==> config.mk <==
export PLATFORM = asap7
export DESIGN_NAME = microwave_countdown
export DESIGN_NICKNAME = d
export VERILOG_FILES = /design/src/rtl/microwave_countdown_pkg.sv /design/src/rtl/microwave_countdown_bcd_mmss_dec.sv /design/src/rtl/microwave_countdown.sv
export SDC_FILE = /design/constraint.sdc
export NUM_CORES = 1
export LEC_CHECK = 0
export ABC_AREA = 1
export BUFFER_PORTS_ARGS = -buffer_cell BUFx3_ASAP7_75t_R
export CAP_MARGIN = 30
export CORE_AREA = 3 3 14.3 10
export CORNER = TC
export CTS_CLUSTER_SIZE = 14
export DETAILED_ROUTE_END_ITERATION = 6
export DIE_AREA = 0 0 17.3 13
export PLACE_DENSITY = 0.75
export SLEW_MARGIN = 20
export SYNTH_ARGS = -nofsm -noshare
export SYNTH_HDL_FRONTEND = slang
export SYNTH_SLANG_ARGS = --single-unit
==> constraint.sdc <==
# times in ps, capacitances in fF
create_clock -name sys_clk -period 1020 [get_ports sys_clk]
set_clock_uncertainty 10 [all_clocks]
set_input_delay 204 -clock sys_clk [delete_from_list [all_inputs] [get_ports sys_clk]]
set_output_delay 204 -clock sys_clk [all_outputs]
set_load 2 [all_outputs]
==> src/rtl/microwave_countdown_pkg.sv <==
`default_nettype none
// ============================================================================
// Package  : microwave_pkg
// Purpose  : Shared state encodings and BCD constants for the cook countdown.
// Revision : 1.0
// ============================================================================
package microwave_pkg;

    typedef enum logic [2:0] {
        ST_IDLE  = 3'd0,
        ST_ENTRY = 3'd1,
        ST_RUN   = 3'd2,
        ST_PAUSE = 3'd3,
        ST_DONE  = 3'd4
    } state_t;

    localparam logic [3:0]  c_bcd_digit_max       = 4'd9;
    localparam logic [3:0]  c_sec_tens_wrap       = 4'd5;
    localparam logic [15:0] c_quick_start_default = 16'h0030;

    function automatic logic is_decimal_digit(input logic [3:0] digit);
        return (digit <= c_bcd_digit_max);
    endfunction

endpackage
`default_nettype wire

==> src/rtl/microwave_countdown_bcd_mmss_dec.sv <==
`default_nettype none
// ============================================================================
// Module   : bcd_mmss_dec
// Purpose  : Combinational one-second decrement of a BCD mm:ss value; 00:00 holds.
// Revision : 1.0
// ============================================================================
module bcd_mmss_dec
    import microwave_pkg::*;
(
    input  logic [15:0] i_time_bcd,
    output logic [15:0] o_time_bcd,
    output logic        o_is_zero
);

    logic [3:0] w_min_tens;
    logic [3:0] w_min_ones;
    logic [3:0] w_sec_tens;
    logic [3:0] w_sec_ones;

    assign o_is_zero = (i_time_bcd == 16'h0000);

    // Each digit borrows only when every digit below it is already zero.
    always_comb begin
        w_min_tens = i_time_bcd[15:12];
        w_min_ones = i_time_bcd[11:8];
        w_sec_tens = i_time_bcd[7:4];
        w_sec_ones = i_time_bcd[3:0];
        if (!o_is_zero) begin
            if (i_time_bcd[3:0] != 4'd0) begin
                w_sec_ones = i_time_bcd[3:0] - 4'd1;
            end else begin
                w_sec_ones = c_bcd_digit_max;
                if (i_time_bcd[7:4] != 4'd0) begin
                    w_sec_tens = i_time_bcd[7:4] - 4'd1;
                end else begin
                    w_sec_tens = c_sec_tens_wrap;
                    if (i_time_bcd[11:8] != 4'd0) begin
                        w_min_ones = i_time_bcd[11:8] - 4'd1;
                    end else begin
                        w_min_ones = c_bcd_digit_max;
                        w_min_tens = i_time_bcd[15:12] - 4'd1;
                    end
                end
            end
        end
    end

    assign o_time_bcd = {w_min_tens, w_min_ones, w_sec_tens, w_sec_ones};

endmodule
`default_nettype wire

==> src/rtl/microwave_countdown.sv <==
`default_nettype none
// ============================================================================
// Module   : microwave_countdown
// Purpose  : Keypad-loaded BCD mm:ss cook timer driven by the 1 Hz second clock.
// Revision : 1.0
// ============================================================================
module microwave_countdown
    import microwave_pkg::*;
#(
    parameter logic [15:0] QUICK_START  = c_quick_start_default,
    parameter int          BEEP_SECONDS = 3
) (
    input  logic        sys_clk,
    input  logic        reset,
    input  logic        clk_1s,
    input  logic        key_valid,
    input  logic [3:0]  key_digit,
    input  logic        start,
    input  logic        stop_clear,
    input  logic        door_open,
    output logic [15:0] time_bcd,
    output logic [2:0]  state,
    output logic        heater_on,
    output logic        beep,
    output logic        done
);

    localparam logic [3:0] c_beep_target = 4'(BEEP_SECONDS);

    state_t      r_state;
    state_t      w_next_state;
    logic [15:0] r_time_bcd;
    logic [15:0] w_next_time;
    logic [3:0]  r_beep_cnt;
    logic [3:0]  w_next_beep_cnt;
    logic [3:0]  w_beep_cnt_inc;
    logic        r_beep;
    logic        w_next_beep;
    logic        r_done;
    logic        w_next_done;
    logic        r_clk_1s_d;
    logic        w_tick;
    logic        w_key_ok;
    logic        w_start_ok;
    logic [15:0] w_dec_time;
    logic        w_time_zero;

    assign w_tick         = clk_1s & ~r_clk_1s_d;
    assign w_key_ok       = key_valid & is_decimal_digit(key_digit);
    assign w_start_ok     = start & ~door_open;
    assign w_beep_cnt_inc = r_beep_cnt + 4'd1;

    bcd_mmss_dec u_dec (
        .i_time_bcd (r_time_bcd),
        .o_time_bcd (w_dec_time),
        .o_is_zero  (w_time_zero)
    );

    always_comb begin
        w_next_state    = r_state;
        w_next_time     = r_time_bcd;
        w_next_beep_cnt = r_beep_cnt;
        w_next_beep     = r_beep;
        w_next_done     = 1'b0;
        case (r_state)
            ST_IDLE: begin
                if (stop_clear) begin
                    w_next_time = 16'h0000;
                end else if (w_start_ok) begin
                    w_next_time  = QUICK_START;
                    w_next_state = ST_RUN;
                end else if (w_key_ok) begin
                    w_next_time  = {12'h000, key_digit};
                    w_next_state = ST_ENTRY;
                end
            end
            ST_ENTRY: begin
                if (stop_clear) begin
                    w_next_time  = 16'h0000;
                    w_next_state = ST_IDLE;
                end else if (w_start_ok && !w_time_zero) begin
                    w_next_state = ST_RUN;
                end else if (w_key_ok) begin
                    w_next_time = {r_time_bcd[11:0], key_digit};
                end
            end
            ST_RUN: begin
                // Door and stop pre-empt a coincident tick so time is frozen.
                if (stop_clear || door_open) begin
                    w_next_state = ST_PAUSE;
                end else if (w_tick) begin
                    w_next_time = w_dec_time;
                    if (w_dec_time == 16'h0000) begin
                        w_next_state    = ST_DONE;
                        w_next_done     = 1'b1;
                        w_next_beep     = 1'b1;
                        w_next_beep_cnt = 4'd0;
                    end
                end
            end
            ST_PAUSE: begin
                if (stop_clear) begin
                    w_next_time  = 16'h0000;
                    w_next_state = ST_IDLE;
                end else if (w_start_ok) begin
                    w_next_state = ST_RUN;
                end
            end
            ST_DONE: begin
                w_next_beep = 1'b1;
                if (stop_clear) begin
                    w_next_beep     = 1'b0;
                    w_next_beep_cnt = 4'd0;
                    w_next_state    = ST_IDLE;
                end else if (w_tick) begin
                    if (w_beep_cnt_inc == c_beep_target) begin
                        w_next_beep     = 1'b0;
                        w_next_beep_cnt = 4'd0;
                        w_next_state    = ST_IDLE;
                    end else begin
                        w_next_beep_cnt = w_beep_cnt_inc;
                    end
                end
            end
            default: begin
                w_next_state    = ST_IDLE;
                w_next_beep     = 1'b0;
                w_next_beep_cnt = 4'd0;
            end
        endcase
    end

    always_ff @(posedge sys_clk or posedge reset) begin
        if (reset) begin
            r_state    <= ST_IDLE;
            r_time_bcd <= 16'h0000;
            r_beep_cnt <= 4'd0;
            r_beep     <= 1'b0;
            r_done     <= 1'b0;
            r_clk_1s_d <= 1'b0;
        end else begin
            r_state    <= w_next_state;
            r_time_bcd <= w_next_time;
            r_beep_cnt <= w_next_beep_cnt;
            r_beep     <= w_next_beep;
            r_done     <= w_next_done;
            r_clk_1s_d <= clk_1s;
        end
    end

    assign time_bcd  = r_time_bcd;
    assign state     = r_state;
    assign heater_on = (r_state == ST_RUN);
    assign beep      = r_beep;
    assign done      = r_done;

endmodule
`default_nettype wire

==> results.tsv, run 1 <==
stage	metric	value	unit
status	run status	finished, final reports clean	
clocking	Post-CTS Setup Repair Bufs	0	
setup_path	CP Capture Point	heater_on	
floorplanning	DIE AREA	225	sq um
route	routed length on M2	364	um
yosys	Syn Area/Cell	0.114	sq um
finish	fillers	425	
yosys	synth warn	1	
finish	Register Area	9.86	sq um
setup_path	CP arrival	274	ps
clocking	CTS clock-pin slew for the worst setup and hold paths	31	ps
hold_path	Min-Delay Path Depth	1	
sta	RSZ-0062 raised after global routing	no	
sta	Hold Violations, Final	0	
finish	commonest non-fill, non-tap cell in the layout	INVx1	
setup_path	Max FO, Critical Path	15	
clocking	H-tree depth	1	
pwr	Power Density	7530	nW/um^2
sta	fmax	2050	MHz
placement	Final Wtd Congestion	0.567	
floorplanning	row cnt	25	
grt	Overall Global Routing Usage	0.0477	
clocking	Num CTS Buffers	3	
yosys	synthesized area	37.0	sq um
finish	cell area after layout	42.7	sq um
sta	max_slew headroom	0.629	
pwr	Switching Fraction	0.573	
pwr	part of the power in combinational logic	0.799	
floorplanning	Starting Density	0.489	
route	WL M3	377	um
sta	setup TNS	0	ps
finish	multi-input logic area	23.8	sq um
placement	HPWL Detailed	730	um
yosys	Mapped Cells	324	
yosys	distinct cell type count after synthesis	28	
sta	Final min period	488	ps
route	Routed WL	890	um
grt	largest net degree at the start of global routing	27	
setup_path	CP required	806	ps
setup_path	Startpoint Class	flop	
hold_path	worst hold path class	reg2reg	
clocking	CTS tree	built	
route	Final ANT Viol Nets	0	
clocking	Sink Count	26	
sta	final setup violation count	0	
placement	Port-buffer cells	32	
yosys	Synth Register Bits	26	
finish	commonest non-fill, non-tap cells in the layout	INVx1 (58), NOR2x1 (47), NAND2x1 (32), BUFx3 (32), AO21x1 (30)	
grt	grt total ovfl	0	
route	DRC viols	0	
yosys	fraction of registers with async set/reset	1.00	
route	wire per inst	2.06	um
pwr	Worst IR Drop VDD	3.68	mV
grt	number of global-route vias before repair	2686	
yosys	register area share after synthesis	0.266	
pwr	Int Power	137	uW
setup_path	CP startpoint	state[2]	
setup_path	reg2reg start	time_bcd[0]	
clocking	hold_buf cts	0	
sta	final worst path period share	0.479	
clocking	Skew-Pair Late Insertion Delay	57	ps
setup_path	setup slack, reg-to-reg	555	ps
route	Vias/cell	6.97	
clocking	root buffer cell	BUFx4	
floorplanning	Horiz. Die Dim	17.3	um
setup_path	cells on worst reg2reg path	13	
yosys	Synth Flop Type	DFFASRHQNx1	
pwr	Leak	32.9	nW
grt	global-route wire length before repair	1390	um
pwr	clock share of power	0.049	
pwr	Sequential Power Share	0.152	
floorplanning	core box area	75.8	sq um
sta	final-report max-slew violation count	0	
run	Max Cap Viol	0	
route	Iteration-0 DRC Markers	72	
sta	worst-margin pin slew	119	ps
route	routed wl M4	121	um
floorplanning	Die Ht	13	um
route	DR pass1 iterations	2	
finish	Layout area overhead	15.3	%
setup_path	kind of critical path	reg2out	
floorplanning	I/O pins	33	
clocking	Longest Clk Path Bufs	2	
finish	layout cell share with drive strength beyond 1	0.199	
placement	Area after DPL	42.0	sq um
finish	fin nets	393	
clocking	post_cts resized	0	
setup_path	RR Endpoint	r_beep_cnt[2]	
setup_path	Crit. End Element	output pin	
finish	Inserted Diodes	0	
route	vias	3002	
pwr	net switching power figure	184	uW
state kept, by name (all words and copies together), names as in the netlist:
| name | count |
|---|---|
| beep | 1 |
| done | 1 |
| r_beep_cnt | 4 |
| r_clk_1s_d | 1 |
| state | 3 |
| time_bcd | 16 |
critical path, cell delays in order, from the launching register on:
cell	delay, ps
DFFASRHQNx1	111
AND3x1	68
BUFx3	33
metal layers:
metal  up-vias  part of all wire  global-route usage
M1        1147                 -                   -
M4          23              0.14              0.0188
M3         211              0.42              0.0829
M5           0             0.030             0.00837
M2        1621              0.41               0.121
M7           -                 0                   0
M6           0                 0                   0
area by class of cell:
class,count,area share
clock buffers,3,0.00717
inverters,61,0.0638
flip-flops and latches,26,0.231
repair buffers,36,0.0792
clock inverters,1,0.00171
tie cells,26,0.0266
multi-input cells,228,0.557
well taps,50,0.0341
cell families after synthesis:
family	after synthesis	synth area share
AO/OA/AOI/OAI	89	0.257
buffers and inverters	69	0.0913
flip-flops	26	0.266
other	1	0.00118
XOR/XNOR	6	0.0260
AND/OR/NAND/NOR	133	0.359
synth_stat cells, drive strengths merged, types with 2 or more instances:
cell / count / area [sq um]
AND3: 14 / 1.22
XOR2: 6 / 0.962
AO32: 13 / 1.52
AND4: 2 / 0.204
NAND2: 39 / 3.82
AND2: 9 / 0.787
NOR3: 4 / 0.642
NOR2: 50 / 4.55
OA21: 7 / 0.714
DFFASRHQN: 26 / 9.86
NAND3: 10 / 1.60
AOI21: 15 / 1.75
INV: 61 / 2.73
BUF: 8 / 0.656
OR3: 4 / 0.350
AO21: 30 / 2.62
OAI21: 20 / 2.33
power by group through the flow:
stage,sequential [mW],combinational [mW],clock (mW)
global placement,0.0496,0.249,0
finish,0.0490,0.257,0.0158
detailed placement,0.0498,0.256,0
floorplan,0.0446,0.221,0
CTS,0.0490,0.257,0.0164
global route,0.0498,0.271,0.0170
through the flow:
step / cells / hold WS [ps] / power [mW] / setup slack [ps] / utilization
2_1_floorplan: 349 / 45.5 / 0.265 / 585 / -
3_3_place_gp: 423 / 47.6 / 0.299 / 475 / 0.551
3_5_place_dp: 425 / 50.1 / 0.306 / 540 / 0.554
4_1_cts: 429 / 49.0 / 0.322 / 535 / 0.559
5_1_grt: 431 / 50.2 / 0.338 / 525 / 0.563
6_report: 431 / 50.3 / 0.321 / 532 / 0.563
worst min-delay path by stage:
stage,startpoint,end,slack [ps]
2_1_floorplan,beep,beep,45
3_3_place_gp,beep,beep,48
3_5_place_dp,beep,beep,50
4_1_cts,beep,beep,49
5_1_grt,beep,beep,50
6_report,beep,beep,50
Note: power is estimated with default switching activity, not from simulation.
==> inputs of run 2 (changes only) <==
- PLACE_DENSITY: 0.75 -> 0.78
- clock period: 1020 -> 390 ps (I/O delays scaled with it)
==> results.tsv, run 2 (synthesis results as in run 1) <==
stage	metric	value	unit	change
status	run status	finished, final reports clean		
pwr	Power Density	20000	nW/um^2	+170%
finish	fillers	429		+0.94%
floorplanning	I/O pins	33		unchanged
setup_path	cells on worst reg2reg path	14		+1
finish	commonest non-fill, non-tap cell in the layout	BUFx3		
clocking	Longest Clk Path Bufs	2		unchanged
grt	grt total ovfl	0		unchanged
finish	max reg flops	16		unchanged
sta	Final min period	382	ps	
route	Routed WL	920	um	+3.4%
placement	pre-CTS setup slack	-5.62	ps	-546 ps
pwr	Worst IR Drop VDD	9.06	mV	+150%
route	Iteration-0 DRC Markers	83		+15%
route	DRC viols	0		unchanged
grt	largest net degree at the start of global routing	27		unchanged
setup_path	setup slack, reg-to-reg	8	ps	-547 ps
pwr	Design Power	908	uW	+180%
finish	fin nets	425		+8.1%
route	Vias/cell	6.87		-1.3%
floorplanning	Starting Density	0.489		unchanged
sta	final worst path period share	0.979		
sta	final setup violation count	0		unchanged
setup_path	kind of critical path	reg2reg		
floorplanning	Die Ht	13	um	unchanged
sta	Hold Violations, Final	0		unchanged
setup_path	RR Endpoint	state[1]		
floorplanning	DIE AREA	225	sq um	unchanged
setup_path	Max FO, Critical Path	8		-7
floorplanning	Horiz. Die Dim	17.3	um	unchanged
route	DR pass1 iterations	3		+1
sta	setup TNS	0	ps	unchanged
clocking	H-tree depth	1		unchanged
sta	final-report max-slew violation count	0		unchanged
setup_path	Startpoint Class	flop		
sta	worst-margin pin slew	232	ps	+113 ps
finish	Layout area overhead	22.4	%	
clocking	root buffer cell	BUFx4		
sta	max_slew headroom	0.275		-0.354
grt	Overall Global Routing Usage	0.0478		+0.000110
finish	commonest non-fill, non-tap cells in the layout	BUFx3 (68), INVx1 (57), NOR2x1 (46)		
floorplanning	row cnt	25		unchanged
clocking	hold_buf cts	0		unchanged
run	Max Cap Viol	0		unchanged
setup_path	reg2reg start	time_bcd[0]		
clocking	Skew-Pair Late Insertion Delay	56	ps	about the same
setup_path	CP arrival	412	ps	+138 ps
clocking	Sink Count	26		unchanged
finish	cell area after layout	45.3	sq um	+6.1%
setup_path	CP required	420	ps	-386 ps
route	vias	3176		+5.8%
finish	layout cell share with drive strength beyond 1	0.267		+0.0675
pwr	Leak	37.8	nW	+15%
floorplanning	core box area	75.8	sq um	unchanged
placement	Port-buffer cells	32		unchanged
clocking	CTS tree	built		
placement	Final Wtd Congestion	0.574		+1.2%
sta	Final WS setup	8.04	ps	-524 ps
hold_path	Worst Hold End	r_clk_1s_d		
clocking	CTS clock-pin slew for the worst setup and hold paths	29	ps	-2 ps
hold_path	worst hold path class	in2reg		
setup_path	Crit. End Element	flop		
grt	number of global-route vias before repair	2781		+3.5%
sta	fmax	2620	MHz	
placement	HPWL Detailed	766	um	+4.9%
route	wire per inst	1.99	um	-3.6%
placement	Area after DPL	44.3	sq um	+5.5%
hold_path	worst hold path startpoint	clk_1s		
clocking	Num CTS Buffers	3		unchanged
finish	Inserted Diodes	0		unchanged
sta	Hold WS	7.69	ps	-42.6 ps
hold_path	Min-Delay Path Depth	1		unchanged
grt	global-route wire length before repair	1410	um	+1.1%
route	Final ANT Viol Nets	0		unchanged
run 2: changes by cell type in the layout (fill, tap and decap cells not counted), sizes merged:
cell  delta
BUF     +32
INV      -1
run 2: final cells by class:
cell class / count / area, sq um / share of cell area
Inverter: 61 / 2.74 / 0.0605
Multi-Input combinational cell: 228 / 23.9 / 0.527
Sequential cell: 26 / 9.86 / 0.217
Tap cell: 50 / 1.46 / 0.0322
Timing Repair Buffer: 68 / 5.95 / 0.131
Tie cell: 26 / 1.14 / 0.0251
Clock buffer: 3 / 0.306 / 0.00675
run 2: per-layer routing:
metal | wire [um] | vias to the layer above | global-route usage
M7 | 0 | - | 0
M6 | 0 | 0 | 0
M5 | 29 | 0 | 0.00946
M4 | 126 | 26 | 0.0150
M3 | 407 | 241 | 0.0871
M2 | 357 | 1699 | 0.119
M1 | - | 1210 | -
run 2: power by group:
group	internal, mW	switching, mW
registers	0.0895	0.0205
clock network	0.0142	0.0231
logic	0.312	0.449
total	0.415	0.492
run 2: timing repair:
item	CTS	global route
gates resized for setup	1	1
setup endpoints to repair	6	5
setup buffers	0	7
cloned	0	0
pin swaps	0	6
run 2: metrics by stage:
| step | std cells | utilization |
|---|---|---|
| 2_1_floorplan | 349 | - |
| 3_3_place_gp | 452 | 0.585 |
| 3_5_place_dp | 452 | 0.585 |
| 4_1_cts | 455 | 0.589 |
| 5_1_grt | 462 | 0.598 |
| 6_report | 462 | 0.598 |
run 2: critical path: stages (launching register included):
cell         delay [ps]
DFFASRHQNx1          73
NAND2x2              24
NOR2x2               18
BUFx3                31
INVx2                25
NAND2x1              21
OAI21x1              16
INVx1                13
NOR2x1               15
NAND3x1              12
NOR2x1               17
AO21x1               30
INVx1                15
OR3x1                31
NAND2x1              11
run 2: worst max path at each step:
| stage | startpoint | endpoint | slack, ps | cells past startpoint |
|---|---|---|---|---|
| 2_1_floorplan | time_bcd[1] | r_beep_cnt[0] | -14 | 13 |
| 5_1_grt | time_bcd[7] | r_beep_cnt[0] | -1 | 13 |
| 6_report | time_bcd[0] | state[1] | 8 | 14 |
| 3_3_place_gp | time_bcd[0] | state[0] | -1 | 14 |
| 3_5_place_dp | time_bcd[0] | state[1] | -6 | 14 |
| 4_1_cts | time_bcd[9] | r_beep_cnt[0] | 5 | 13 |
==> inputs of run 3 (changes only) <==
- PLACE_DENSITY: 0.78 -> 0.75
- clock period: 390 -> 450 ps (I/O delays scaled with it)
==> results.tsv, run 3 (synthesis results as in run 1) <==
stage	metric	value	unit	change
setup_path	RR Endpoint	r_beep_cnt[0]		
route	Iteration-0 DRC Markers	64		-23%
finish	Inserted Diodes	0		unchanged
clocking	CTS tree	built		
sta	max_slew headroom	0.737		+0.462
pwr	Worst IR Drop VDD	6.91	mV	-24%
status	run status	finished, final reports clean		
floorplanning	row cnt	25		unchanged
pwr	Leak	34.3	nW	-9.1%
finish	utilization after layout	0.573		-0.0244
hold_path	worst hold path startpoint	clk_1s		
floorplanning	Horiz. Die Dim	17.3	um	unchanged
setup_path	CP arrival	454	ps	+42 ps
finish	Register Area	9.86	sq um	unchanged
finish	fillers	421		-1.9%
placement	HPWL Detailed	709	um	-7.4%
grt	Overall Global Routing Usage	0.0466		-0.00128
floorplanning	Die Ht	13	um	unchanged
grt	number of global-route vias before repair	2657		-4.5%
clocking	Skew-Pair Late Insertion Delay	56	ps	about the same
sta	final-report max-slew violation count	0		unchanged
clocking	H-tree depth	1		unchanged
sta	worst-margin pin slew	84.1	ps	-148 ps
floorplanning	core box area	75.8	sq um	unchanged
setup_path	Startpoint Class	flop		
sta	Hold Violations, Final	0		unchanged
route	Final ANT Viol Nets	0		unchanged
setup_path	Max FO, Critical Path	9		+1
route	Vias/cell	6.78		-1.3%
placement	Final Wtd Congestion	0.584		+1.7%
grt	largest net degree at the start of global routing	27		unchanged
floorplanning	Starting Density	0.489		unchanged
route	vias	2991		-5.8%
sta	fmax	2360	MHz	-9.8%
setup_path	cells on worst reg2reg path	13		-1
finish	multi-input logic area	23.8	sq um	-0.49%
clocking	Longest Clk Path Bufs	2		unchanged
finish	fin nets	404		-4.9%
sta	setup TNS	0	ps	unchanged
finish	max reg flops	16		unchanged
hold_path	worst hold path class	in2reg		
route	DRC viols	0		unchanged
setup_path	reg2reg start	time_bcd[9]		
route	wire per inst	1.95	um	-2.1%
clocking	root buffer cell	BUFx4		
sta	Final min period	424	ps	+41.7 ps
pwr	Design Power	734	uW	-19%
floorplanning	I/O pins	33		unchanged
sta	final worst path period share	0.941		-0.0379
setup_path	setup slack, reg-to-reg	26	ps	+18 ps
run	Max Cap Viol	0		unchanged
finish	commonest non-fill, non-tap cell in the layout	INVx1		
finish	commonest non-fill, non-tap cells in the layout	INVx1 (58), NOR2x1 (47), BUFx3 (45)		
grt	grt total ovfl	0		unchanged
placement	Port-buffer cells	32		unchanged
route	DR pass1 iterations	3		unchanged
grt	global-route wire length before repair	1370	um	-2.7%
finish	layout cell share with drive strength beyond 1	0.220		-0.0470
route	Routed WL	860	um	-6.5%
sta	final setup violation count	0		unchanged
placement	Area after DPL	42.4	sq um	-4.5%
setup_path	CP required	481	ps	+61 ps
sta	Hold WS	20.3	ps	+12.6 ps
finish	cell area after layout	43.5	sq um	-4.1%
hold_path	Worst Hold End	r_clk_1s_d		
sta	RSZ-0062 raised after global routing	no		
clocking	post_cts resized	0		-1
pwr	Power Density	16900	nW/um^2	-16%
setup_path	Crit. End Element	flop		
clocking	Sink Count	26		unchanged
clocking	Num CTS Buffers	3		unchanged
clocking	CTS clock-pin slew for the worst setup and hold paths	29	ps	about the same
setup_path	kind of critical path	reg2reg		
hold_path	Min-Delay Path Depth	1		unchanged
clocking	hold_buf cts	0		unchanged
finish	Layout area overhead	17.4	%	
floorplanning	DIE AREA	225	sq um	unchanged
## run 3: cell types whose count changed in the layout (fill, tap and decap cells not counted), sizes merged
cell and delta:
BUF -21
## run 3: what timing repair did
item                                    4_1_cts  5_1_grt
setup buffers                                 0        6
endpoints found under the hold margin         0        0
endpoints found under the setup margin        0        4
## run 3: area by class of cell
| class | instances | area share |
|---|---|---|
| inverters | 61 | 0.0627 |
| flip-flops and latches | 26 | 0.227 |
| multi-input cells | 228 | 0.547 |
| tie cells | 26 | 0.0262 |
| clock buffers | 3 | 0.00704 |
| well taps | 50 | 0.0335 |
| repair buffers | 47 | 0.0973 |
## run 3: routing by layer
metal	vias up	track usage	routed length, um
M7	-	0	0
M6	0	0	0
M5	0	0.0115	38
M4	22	0.0189	113
M3	194	0.0768	346
M2	1607	0.119	361
M1	1168	-	-
## run 3: worst max-delay path by stage
stage           startpoint            end  slack, ps  cells past startpoint
6_report       time_bcd[9]  r_beep_cnt[0]         26                     13
3_3_place_gp   time_bcd[2]  r_beep_cnt[0]         24                     13
5_1_grt        time_bcd[9]  r_beep_cnt[3]          4                     13
2_1_floorplan  time_bcd[1]  r_beep_cnt[0]         43                     13
4_1_cts        time_bcd[2]  r_beep_cnt[1]         13                     13
3_5_place_dp   time_bcd[2]  r_beep_cnt[0]         15                     13
## run 3: critical path, stage by stage (launching register included)
cell         delay (ps)
DFFASRHQNx1          88
NAND2x2              28
NOR2x1               31
NAND2x1              42
NOR2x2               26
INVx3                22
NAND2x1              14
NOR2x1               15
NOR2x1               15
NAND2x1              17
NOR3x1               19
OAI21x1              39
OAI21x1              23
NAND2x2              16
## run 3: power breakdown
group          switching, mW  leakage, nW  internal, mW
Clock                 0.0207        0.358        0.0123
Combinational          0.364         30.0         0.232
Sequential            0.0267         3.95        0.0777
Total                  0.412         34.3         0.322
## run 3: stage by stage
stage	std cells	worst slack, ps
after CTS	433	13.4
final	441	26.4
after global placement	430	23.5
after floorplan	349	43.3
after detailed placement	430	14.8
after global routing	441	3.95
